## src/rtl/core_pipe_exec_div_seq.sv

```systemverilog
// Sequential RV64M divider (DIV/DIVU/REM/REMU and W forms). It performs a restoring division
// and borrows the execute-stage ALU for one subtract/compare per iteration.
module core_pipe_exec_div_seq #(
   parameter int XLEN = 64
) (
   input  logic            g_clk,
   input  logic            g_reset,
   input  logic            flush,
   input  logic            req_valid,
   output logic            req_ready,
   input  logic [1:0]      req_op,
   input  logic            req_word,
   input  logic [XLEN-1:0] req_rs1,
   input  logic [XLEN-1:0] req_rs2,
   output logic            rsp_valid,
   input  logic            rsp_ready,
   output logic [XLEN-1:0] rsp_result,
   output logic            alu_claim,
   output logic [XLEN-1:0] alu_opr_a,
   output logic [XLEN-1:0] alu_opr_b,
   output logic            alu_op_sub,
   output logic            alu_word,
   input  logic [XLEN-1:0] alu_add_out,
   input  logic            alu_cmp_ltu
);

   localparam int XL = XLEN - 1;
   localparam int CW = $clog2(XLEN) + 1;
   localparam logic [CW-1:0] CNT_LAST_D = CW'(XLEN - 1);
   localparam logic [CW-1:0] CNT_LAST_W = CW'(31);
   localparam logic [1:0] OP_DIV = 2'd0;
   localparam logic [1:0] OP_REM = 2'd2;

   typedef enum logic [1:0] {S_IDLE, S_ITER, S_FIX, S_DONE} state_t;

   function automatic logic [XLEN-1:0] sext_w(input logic [XLEN-1:0] v);
      return {{(XLEN-32){v[31]}}, v[31:0]};
   endfunction

   state_t            r_state;
   state_t            w_next;
   logic [XLEN-1:0]   r_q;
   logic [XLEN-1:0]   r_rem;
   logic [XLEN-1:0]   r_d;
   logic [CW-1:0]     r_cnt;
   logic [1:0]        r_op;
   logic              r_word;
   logic              r_neg_q;
   logic              r_neg_r;
   logic [XLEN-1:0]   r_rsp_result;

   // Operand decode for the request being offered
   logic              w_signed;
   logic [XLEN-1:0]   w_a_ext;
   logic [XLEN-1:0]   w_b_ext;
   logic              w_sa;
   logic              w_sb;
   logic [XLEN-1:0]   w_mag_a;
   logic [XLEN-1:0]   w_mag_b;
   logic [XLEN-1:0]   w_min;
   logic              w_div_zero;
   logic              w_ovf;
   logic              w_special;
   logic [XLEN-1:0]   w_spec_sel;
   logic [XLEN-1:0]   w_special_result;
   logic              w_accept;

   assign w_signed   = ~req_op[0];
   assign w_a_ext    = req_word ? (w_signed ? sext_w(req_rs1) : {{(XLEN-32){1'b0}}, req_rs1[31:0]}) : req_rs1;
   assign w_b_ext    = req_word ? (w_signed ? sext_w(req_rs2) : {{(XLEN-32){1'b0}}, req_rs2[31:0]}) : req_rs2;
   assign w_sa       = w_signed & w_a_ext[XL];
   assign w_sb       = w_signed & w_b_ext[XL];
   assign w_mag_a    = w_sa ? -w_a_ext : w_a_ext;
   assign w_mag_b    = w_sb ? -w_b_ext : w_b_ext;
   assign w_min      = req_word ? {{(XLEN-31){1'b1}}, 31'b0} : {1'b1, {XL{1'b0}}};
   assign w_div_zero = (w_b_ext == '0);
   assign w_ovf      = w_signed && (w_a_ext == w_min) && (&w_b_ext);
   assign w_special  = w_div_zero | w_ovf;
   // Div-by-zero: q = all ones, r = dividend. Overflow: q = dividend, r = 0.
   assign w_spec_sel = req_op[1] ? (w_div_zero ? w_a_ext : '0) : (w_div_zero ? '1 : w_a_ext);
   assign w_special_result = req_word ? sext_w(w_spec_sel) : w_spec_sel;
   assign w_accept   = req_valid & (r_state == S_IDLE) & ~flush;

   // One restoring step: shift in the next dividend bit and subtract when it fits
   logic [XLEN:0]     w_shifted;
   logic              w_take;
   logic              w_last;

   assign w_shifted = {r_rem, r_q[XL]};
   assign w_take    = w_shifted[XLEN] | ~alu_cmp_ltu;
   assign w_last    = (r_cnt == (r_word ? CNT_LAST_W : CNT_LAST_D));

   logic [XLEN-1:0]   w_q_fix;
   logic [XLEN-1:0]   w_r_fix;
   logic [XLEN-1:0]   w_fix_sel;
   logic [XLEN-1:0]   w_fix_result;

   assign w_q_fix      = (r_neg_q && r_op == OP_DIV) ? -r_q : r_q;
   assign w_r_fix      = (r_neg_r && r_op == OP_REM) ? -r_rem : r_rem;
   assign w_fix_sel    = r_op[1] ? w_r_fix : w_q_fix;
   assign w_fix_result = r_word ? sext_w(w_fix_sel) : w_fix_sel;

   // NOTE: sequential state uses non-blocking assignments so every register samples pre-edge values.
   always_ff @(posedge g_clk) begin
      if (g_reset) r_state <= S_IDLE;
      else         r_state <= w_next;
   end

   // NOTE: every signal assigned in always_comb gets a default first, so no latch is inferred.
   always_comb begin
      w_next = r_state;
      if (flush) begin
         w_next = S_IDLE;
      end else begin
         case (r_state)
            S_IDLE: if (req_valid) w_next = w_special ? S_DONE : S_ITER;
            S_ITER: if (w_last)    w_next = S_FIX;
            S_FIX:                 w_next = S_DONE;
            S_DONE: if (rsp_ready) w_next = S_IDLE;
            default:               w_next = S_IDLE;
         endcase
      end
   end

   always_comb begin
      req_ready  = (r_state == S_IDLE);
      rsp_valid  = (r_state == S_DONE);
      rsp_result = r_rsp_result;
      alu_claim  = 1'b0;
      alu_opr_a  = '0;
      alu_opr_b  = '0;
      alu_op_sub = 1'b0;
      alu_word   = 1'b0;
      if (r_state == S_ITER) begin
         alu_claim  = 1'b1;
         alu_opr_a  = w_shifted[XL:0];
         alu_opr_b  = r_d;
         alu_op_sub = 1'b1;
      end
   end

   always_ff @(posedge g_clk) begin
      if (g_reset) begin
         r_q          <= '0;
         r_rem        <= '0;
         r_d          <= '0;
         r_cnt        <= '0;
         r_op         <= '0;
         r_word       <= 1'b0;
         r_neg_q      <= 1'b0;
         r_neg_r      <= 1'b0;
         r_rsp_result <= '0;
      end else if (w_accept) begin
         r_q     <= req_word ? {w_mag_a[31:0], {(XLEN-32){1'b0}}} : w_mag_a;
         r_rem   <= '0;
         r_d     <= w_mag_b;
         r_cnt   <= '0;
         r_op    <= req_op;
         r_word  <= req_word;
         r_neg_q <= w_sa ^ w_sb;
         r_neg_r <= w_sa;
         if (w_special) r_rsp_result <= w_special_result;
      end else if (r_state == S_ITER) begin
         r_rem <= w_take ? alu_add_out : w_shifted[XL:0];
         r_q   <= {r_q[XL-1:0], w_take};
         r_cnt <= r_cnt + 1'b1;
      end else if (r_state == S_FIX) begin
         r_rsp_result <= w_fix_result;
      end
   end

endmodule

```

## config.mk

```make
export PLATFORM = asap7
export DESIGN_NAME = core_pipe_exec_div_seq
export DESIGN_NICKNAME = d
export VERILOG_FILES = /design/src/rtl/core_pipe_exec_div_seq.sv
export SDC_FILE = /design/constraint.sdc
export NUM_CORES = 1
export LEC_CHECK = 0
export BUFFER_PORTS_ARGS = -buffer_cell BUFx2_ASAP7_75t_R
export CELL_PAD_IN_SITES_DETAIL_PLACEMENT = 1
export CELL_PAD_IN_SITES_GLOBAL_PLACEMENT = 1
export CORE_MARGIN = 0.5
export CORE_UTILIZATION = 24
export CORNER = BC
export CTS_BUF_LIST = BUFx4_ASAP7_75t_R BUFx8_ASAP7_75t_R
export DETAILED_ROUTE_END_ITERATION = 6
export GPL_TIMING_DRIVEN = 0
export PLACE_DENSITY = 0.61
export RECOVER_POWER = 100
export SLEW_MARGIN = 20
export SYNTH_ARGS = -nofsm -noshare
export SYNTH_HDL_FRONTEND = slang
export SYNTH_SLANG_ARGS = --single-unit
```

## constraint.sdc

```tcl
# times in ps, capacitances in fF
create_clock -name g_clk -period 528 [get_ports g_clk]
set_input_delay 26.4 -clock g_clk [delete_from_list [all_inputs] [get_ports g_clk]]
set_output_delay 26.4 -clock g_clk [all_outputs]
set_load 0.5 [all_outputs]
```

# Word level (Yosys, flattened, before mapping)
# Index checks and enable logic that the tools add are counted.
op_classes:
  n_bitwise: 10
  n_shift: 0
  n_lt_le_gt_ge: 0
  muxes: 32
  n_mul: 0
  n_reduce_logical: 14
  n_eq_ne: 11
  div_mod_pow: 0
  add_sub_neg: 5
op_table:
  columns: ["operator", "n"]
  rows:
  - ["$mux 64", 24]
  - ["$neg 64->64", 4]
  - ["$eq 64x64->1", 1]
  - ["$logic_not 64->1", 1]
  - ["$reduce_and 64->1", 1]
  - ["$mux 63", 1]
  - ["$mux 2", 4]
  - ["$ne 2x2->1 const B", 4]
  - ["$pmux 2 s4", 1]
  - ["$add 7x1->7 const B", 1]
  - ["$eq 7x6->1", 1]
  - ["$eq 2x2->1 const B", 3]
  - ["$mux 6", 1]
  - ["$reduce_and 3->1", 2]
  - ["$and 1x1->1", 4]
  - ["$logic_and 1x1->1", 4]
  - ["$logic_not 2->1", 2]
  - ["$reduce_bool 2->1", 2]
  - ["$reduce_or 2->1", 2]
  - ["$not 1->1", 3]
  - ["$eq 2x1->1 const B", 1]
  - ["$ne 2x1->1 const B", 1]
  - ["$or 1x1->1", 2]
  - ["$mux 1", 1]
  - ["$xor 1x1->1", 1]
totals:
  memories: 0
  reg_bits: 270
  word_cells: 82
  output_inout_bits: 197
  ram_bits: 0
  latch_bits: 0
  mem_bits_ro: 0
  input_bits: 201

# Depth between registers and ports, before layout
# Gate-level depths: netlist (run 1).
logic_depth:
  ltp_word: 9
  depth_mapped: 12
  ltp_nobuf: 8

# Worst setup path before layout (run 1)
# OpenSTA, ideal clock, no wires.
synth_path:
  path_kind: "input to register"
  startpoint: "input req_rs2[4]"
  endpoint: "register r_rsp_result[42], in the netlist rsp_result[42]"
  n_path_buf: 3
  path_slack_ps: 211.9
  setup_time_ps: 15.2
  arrival_time_ps: 300.9
  required_ps: 512.8
  cell_stages: 11
  path_cell_list: "OR5x1 > OR4x1 > BUFx3 > OR4x1 > OR4x1 > BUFx2 > AOI211x1 > AOI211x1 > NAND2x1 > BUFx2 > OA31x2"
synth_via:
  elab_chain_len: 8
  elab_cells_between_ends: 14
  classes_between: "1 x eq/ne; 8 x mux; 1 x bitwise; 4 x reduce/logical"
synth_lines:
  columns: ["element", "line", "text"]
  rows:
  - ["from (decl)", "14", "input logic [XLEN-1:0] req_rs2,"]
  - ["$mux 64", "70", "assign w_b_ext = req_word ? (w_signed ? sext_w(req_rs2) : {{(XLEN-32){1'b0}}, req_rs2[31:0]}) : req_rs2;"]
  - ["$mux 64 (*)", "70", null]
  - ["$logic_not 64->1", "76", "assign w_div_zero = (w_b_ext == '0);"]
  - ["$mux 64 (2 in a row)", "80", "assign w_spec_sel = req_op[1] ? (w_div_zero ? w_a_ext : '0) : (w_div_zero ? '1 : w_a_ext);"]
  - ["$mux 64", "81", "assign w_special_result = req_word ? sext_w(w_spec_sel) : w_spec_sel;"]
  - ["$mux 64", "162", "if (w_special) r_rsp_result <= w_special_result;"]
  - ["$mux 64", "153", "end else if (w_accept) begin"]
  - ["to (signal assigned)", "162", null]
  - ["to (signal assigned)", "168", "r_rsp_result <= w_fix_result;"]
  - ["to (decl)", "50", "logic [XLEN-1:0] r_rsp_result;"]
# Mark *: on every way between the ends. The rest lies on a longest branch, timed or not. The select of a mux whose other input is x is not followed.
# A chain may end at the register's enable or synchronous reset.

# Final worst setup path (run 1)
layout_path:
  startpoint: "register r_state[0]"
  endpoint: "output alu_op_sub"
layout_via:
  elab_chain_len: 2
layout_lines:
  columns: ["element", "line", "text"]
  rows:
  - ["from (decl)", "40", "state_t r_state;"]
  - ["from (signal assigned)", "106", "else r_state <= w_next;"]
  - ["$eq 2x1->1", "134", "if (r_state == S_ITER) begin"]
  - ["$mux 1", "134", null]
  - ["to (decl)", "21", "output logic alu_op_sub,"]
# Every way passes these cells.

==> impl_metrics.env, run 1 <==
export IMPL_syn_area_um2=345
export IMPL_syn2layout_area_growth_pct=18.2
export IMPL_crit_start="r_state[0]"
export IMPL_ys_warn_count=1
export IMPL_drtIter0Drc=746
export IMPL_gp_congestion=0.658
export IMPL_crit_type="reg2out"
export IMPL_p_leak_nw=269
export IMPL_ioPinCount=398
export IMPL_place_inst=3571
export IMPL_grt_max_degree=12
export IMPL_numCtsBuffers=36
export IMPL_drive_gt1_frac=0.507
export IMPL_post_route_period_util=0.758
export IMPL_insertedDiodeCount=0
export IMPL_synth_nets=3031
export IMPL_vias=33400
export IMPL_cap_violations=0
export IMPL_nets=3660
export IMPL_power_internal_mw=1.75
export IMPL_fp_dieW_um=38.9
export IMPL_place_area_um2=384
export IMPL_worst_setup_path_start_kind="register"
export IMPL_fin_worst_skew_ps=6.90
export IMPL_cts_resized_gates=0
export IMPL_seqPwrFrac=0.337
export IMPL_min_path_type="in2reg"
export IMPL_synth_area_per_cell_um2=0.122
export IMPL_tns_ps=0
export IMPL_p_sw_mw=0.907
export IMPL_initial_core_util=0.241
export IMPL_cts_max_level=2
export IMPL_fp_dieH_um=38.9
export IMPL_final_cell_area_um2=408
export IMPL_vias_per_cell=8.71
export IMPL_end_kind="primary output"
export IMPL_synth_seq_cells=270
export IMPL_min_period_ps=400
export IMPL_ys_types=40
export IMPL_clkPwrFrac=0.286
export IMPL_rsz0062_at_grt="no"
export IMPL_cp_max_fo=11
export IMPL_mostFrequentLayoutCells="879 x BUFx2, 270 x DFFHQNx1, 211 x NAND2x1"
export IMPL_pwr_share_comb=0.377
export IMPL_clk_latency_ps=69
export IMPL_clk_pin_slew_ps=12
export IMPL_track_usage=0.118
export IMPL_r2r_start="r_state[0]"
export IMPL_synth_cells=2830
export IMPL_synthArstFlopShare=0
export IMPL_postRouteAntennaNets=0
export IMPL_slew_headroom=0.601
export IMPL_port_buffers=390
export IMPL_hp_start="req_rs1[13]"
export IMPL_fmax_ghz=2.50
export IMPL_coreArea_um2=1430
export IMPL_synth_main_ff_cell="DFFHQNx1"
export IMPL_grt_first_pass_wirelength_mm=20.8
export IMPL_rows=140
export IMPL_place_hpwl_mm=12.6
export IMPL_required_ps=502
export IMPL_first_global_vias=29100
export IMPL_ir_drop_mv=1.90
export IMPL_dieArea_um2=1510
export IMPL_drt_first_pass_iters=4
export IMPL_gr_total_overflow=0
export IMPL_cts_root_buf="BUFx8"
export IMPL_stdcell_count=3837
export IMPL_clock_sinks=270
export IMPL_power_density_nw_per_um2=6530
export IMPL_setup_viol=0
export IMPL_cts_tree="built"
export IMPL_drc_errors=0
export IMPL_p_sw_frac=0.341
export IMPL_outcome="finished, final reports clean"
export IMPL_finalHoldViolations=0
export IMPL_yosysSeqAreaShare=0.228
export IMPL_finalMaxSlewViolations=0
export IMPL_layout_commonest_cell="BUFx2"
export IMPL_worst_pin_slew_ps=128
export IMPL_worstPathArrival_ps=374
export IMPL_wl_per_cell_um=4.06
export IMPL_clk_path_buf_depth=3
export IMPL_routed_wl_mm=15.6
[power by group through the flow]
| stage | clock (mW) | combinational [mW] | sequential [mW] |
|---|---|---|---|
| 5_1_grt | 0.792 | 1.03 | 0.900 |
| 4_1_cts | 0.763 | 0.988 | 0.897 |
| 6_report | 0.760 | 1.00 | 0.898 |
| 3_3_place_gp | 0 | 0.952 | 0.920 |
| 3_5_place_dp | 0 | 0.953 | 0.920 |
| 2_1_floorplan | 0 | 0.738 | 0.906 |
[metrics by stage]
| stage | power, mW | setup slack [ps] | hold slack, ps | utilization |
|---|---|---|---|---|
| 5_1_grt | 2.72 | 115 | 2.62 | 0.285 |
| 2_1_floorplan | 1.64 | 212 | 32.8 | - |
| 3_3_place_gp | 1.87 | 115 | 36.8 | 0.268 |
| 3_5_place_dp | 1.87 | 115 | 37.0 | 0.268 |
| 4_1_cts | 2.65 | 126 | 0.0535 | 0.285 |
| 6_report | 2.66 | 128 | 7.60 | 0.285 |
[cells by family (layout without fill, tap and decap cells)]
logic type                 Yosys count  in the layout  synth area share
buffers and inverters              419           1075            0.0783
DFF                                270            270             0.228
AOI/OAI and AO/OA                  885            885             0.309
other                                1              1          0.000127
xor gates and xnor gates           220            220             0.102
adders and majority gates           53             53            0.0202
and+or+nand+nor                    982            982             0.262
[what timing repair did]
item	CTS	global route
endpoints found under the setup margin	0	0
hold buffers	201	0
setup buffers	0	0
endpoints found under the hold margin	128	0
[flip-flops by register name (all words and copies together), names as in the netlist]
register / count
r_q: 64
rsp_result: 64
r_neg_q: 1
r_neg_r: 1
r_cnt: 7
r_state: 2
r_op: 2
r_rem: 64
r_word: 1
r_d: 64
[worst paths after layout]
check | end | slack [ps] | cells after the start
worst max-delay path | alu_op_sub | 128 | 8
worst min-delay path | r_q[13] | 8 | 4
worst max register to register | rsp_result[2] | 190 | 10
worst min register to register | r_d[39] | 37 | 1
[critical path, cell delays in order (launching register included)]
cell	delay (ps)
DFFHQNx1	35
BUFx2	26
INVx1	33
NAND2x1	47
INVx1	43
BUFx2	39
BUFx2	38
BUFx2	24
BUFx2	13
[final cells by class]
| cell class | count | area (µm²) |
|---|---|---|
| Fill cell | 8027 | 1020 |
| Multi-Input combinational cell | 2140 | 239 |
| Sequential cell | 270 | 78.7 |
| Timing Repair Buffer | 591 | 43.1 |
| Buffer | 292 | 21.4 |
| Tap cell | 351 | 10.2 |
| Clock buffer | 55 | 8.82 |
| Inverter | 127 | 5.55 |
| Clock inverter | 10 | 0.729 |
| Tie cell | 1 | 0.0437 |
[Yosys cell counts, types with 110 or more instances]
cell type  instances  area [µm²]
AO21x1           206        18.0
NOR2x1           190        16.6
AND2x2           110        9.62
NAND2x1          211        18.5
OA211x2          177        20.6
BUFx2            282        20.6
INVx1            127        5.55
OA21x2           184        18.8
XOR2x2           110        17.6
DFFHQNx1         270        78.7
OR3x1            114        9.97
XNOR2x2          110        17.6
[routing by layer]
| layer | up-vias | routed length (µm) | GRT usage |
|---|---|---|---|
| M1 | 11500 | - | - |
| M2 | 18800 | 5870 | 0.263 |
| M3 | 2540 | 7070 | 0.226 |
| M4 | 553 | 1810 | 0.0497 |
| M5 | 6 | 795 | 0.0375 |
| M6 | 0 | 18 | 0 |
| M7 | - | 0 | 0 |
No activity file was read; power rests on OpenSTA's default activity.
==> inputs of run 2 (changes only) <==
==> constraint.sdc (replaced) <==
# times in ps, capacitances in fF
create_clock -name g_clk -period 410 [get_ports g_clk]
set_input_delay 20.5 -clock g_clk [delete_from_list [all_inputs] [get_ports g_clk]]
set_output_delay 20.5 -clock g_clk [all_outputs]
set_load 0.5 [all_outputs]
==> run 2 against run 1 <==
  * Flip-flop and latch count did not move
  * Final cell count rose by 2.1%
  * Register-to-register slack got worse by 120 ps
  * Final area rose by 1.5%
  * Setup slack got worse by 110 ps
  * Sequential share of layout area fell by 0.28 points
  * Sequential power rose by 29%
  * Combinational power rose by 31%
  * First-iteration DRC count rose by 1.1%
  * Critical path type unchanged
  * Critical endpoint unchanged
==> impl_metrics.env, run 2 (same netlist as run 1, synthesis figures left out) <==
export IMPL_outcome="finished, final reports clean"
export IMPL_vias=33600
export IMPL_nets=3742
export IMPL_cts_resized_gates=0
export IMPL_fp_dieH_um=38.9
export IMPL_total_power_mw=3.45
export IMPL_track_usage=0.118
export IMPL_slew_headroom=0.610
export IMPL_p_leak_nw=273
export IMPL_rows=140
export IMPL_drtIter0Drc=754
export IMPL_worstPathArrival_ps=374
export IMPL_ioPinCount=398
export IMPL_tns_ps=0
export IMPL_wl_per_cell_um=3.98
export IMPL_drc_errors=0
export IMPL_place_hpwl_mm=12.6
export IMPL_clk_pin_slew_ps=13
export IMPL_first_global_vias=29600
export IMPL_r2r_start="r_state[0]"
export IMPL_vias_per_cell=8.59
export IMPL_cts_root_buf="BUFx8"
export IMPL_end_kind="primary output"
export IMPL_clock_sinks=270
export IMPL_finalMaxSlewViolations=0
export IMPL_fp_dieW_um=38.9
export IMPL_fmax_ghz=2.54
export IMPL_cap_violations=0
export IMPL_post_route_period_util=0.962
export IMPL_crit_type="reg2out"
export IMPL_drt_first_pass_iters=4
export IMPL_syn2layout_area_growth_pct=19.9
export IMPL_clk_latency_ps=70
export IMPL_rsz0062_at_grt="no"
export IMPL_setup_ws_ps=15.8
export IMPL_coreArea_um2=1430
export IMPL_reg2reg_slack_ps=69
export IMPL_port_buffers=390
export IMPL_cts_max_level=2
export IMPL_worst_pin_slew_ps=125
export IMPL_hp_start="alu_add_out[29]"
export IMPL_cp_max_fo=11
export IMPL_gr_total_overflow=0
export IMPL_initial_core_util=0.241
export IMPL_finalHoldViolations=0
export IMPL_routed_wl_mm=15.6
export IMPL_wl_m2_mm=5.93
export IMPL_clk_path_buf_depth=3
export IMPL_worst_setup_path_start_kind="register"
export IMPL_min_path_type="in2reg"
export IMPL_mostFrequentLayoutCells="962 x BUFx2, 270 x DFFHQNx1, 211 x NAND2x1"
export IMPL_min_period_ps=394
export IMPL_setup_viol=0
export IMPL_pre_cts_slack_ps=2.80
export IMPL_dieArea_um2=1510
export IMPL_final_seq_area_um2=78.7
export IMPL_grt_max_degree=12
export IMPL_power_density_nw_per_um2=8330
export IMPL_crit_start="r_state[0]"
export IMPL_m4_wirelength_mm=1.78
export IMPL_insertedDiodeCount=0
export IMPL_ir_drop_mv=2.44
export IMPL_cts_setup_buffers=0
export IMPL_holdWs_ps=6.64
export IMPL_grt_first_pass_wirelength_mm=20.9
export IMPL_drive_gt1_frac=0.518
export IMPL_layout_commonest_cell="BUFx2"
export IMPL_gp_congestion=0.658
export IMPL_fin_worst_skew_ps=6.19
export IMPL_wl_m3_mm=7.15
export IMPL_required_ps=390
export IMPL_multi_input_area_um2=239
export IMPL_postRouteAntennaNets=0
export IMPL_fillCellCount=8089
export IMPL_numCtsBuffers=36
export IMPL_cts_tree="built"
run 2: path summary, 6_finish.rpt:
kind / to / cells after the start
max: alu_op_sub / 8
min: r_rem[29] / 6
max reg2reg: rsp_result[2] / 10
min reg2reg: r_d[53] / 1
run 2: worst max-delay path, cell delays in order (launching register included):
cell,delay (ps)
DFFHQNx1,35
BUFx2,27
INVx1,33
NAND2x1,46
INVx1,44
BUFx2,39
BUFx2,39
BUFx2,24
BUFx2,13
run 2: repair_timing:
action,in CTS,in global routing
hold buffers,283,0
endpoints found under the hold margin,155,0
endpoints found under the setup margin,0,0
run 2: metrics by stage:
step            util  cells  instance area (µm²)
6_report       0.289   3919                  414
5_1_grt        0.289   3919                  414
4_1_cts        0.289   3919                  414
3_5_place_dp   0.268   3571                  384
3_3_place_gp   0.268   3571                  384
2_1_floorplan      -   2830                  345
run 2: area by class of cell:
| cell class | count | area share |
|---|---|---|
| multi-input cells | 2140 | 0.578 |
| flip-flops and latches | 270 | 0.190 |
| repair buffers | 673 | 0.119 |
| plain buffers | 292 | 0.0516 |
| well taps | 351 | 0.0247 |
| clock buffers | 55 | 0.0213 |
| inverters | 127 | 0.0134 |
| clock inverters | 10 | 0.00176 |
| tie cells | 1 | 0.000106 |
run 2: metal layers:
metal / up-vias / GRT usage
M1: 11700 / -
M6: 0 / 0
M4: 527 / 0.0476
M5: 2 / 0.0363
M2: 18900 / 0.266
M3: 2507 / 0.229
M7: - / 0
run 2: where the power goes:
| group | total, mW | switching (mW) | internal (mW) |
|---|---|---|---|
| clock | 0.978 | 0.422 | 0.556 |
| combinational | 1.31 | 0.677 | 0.635 |
| sequential | 1.16 | 0.0741 | 1.08 |
| total | 3.45 | 1.17 | 2.27 |
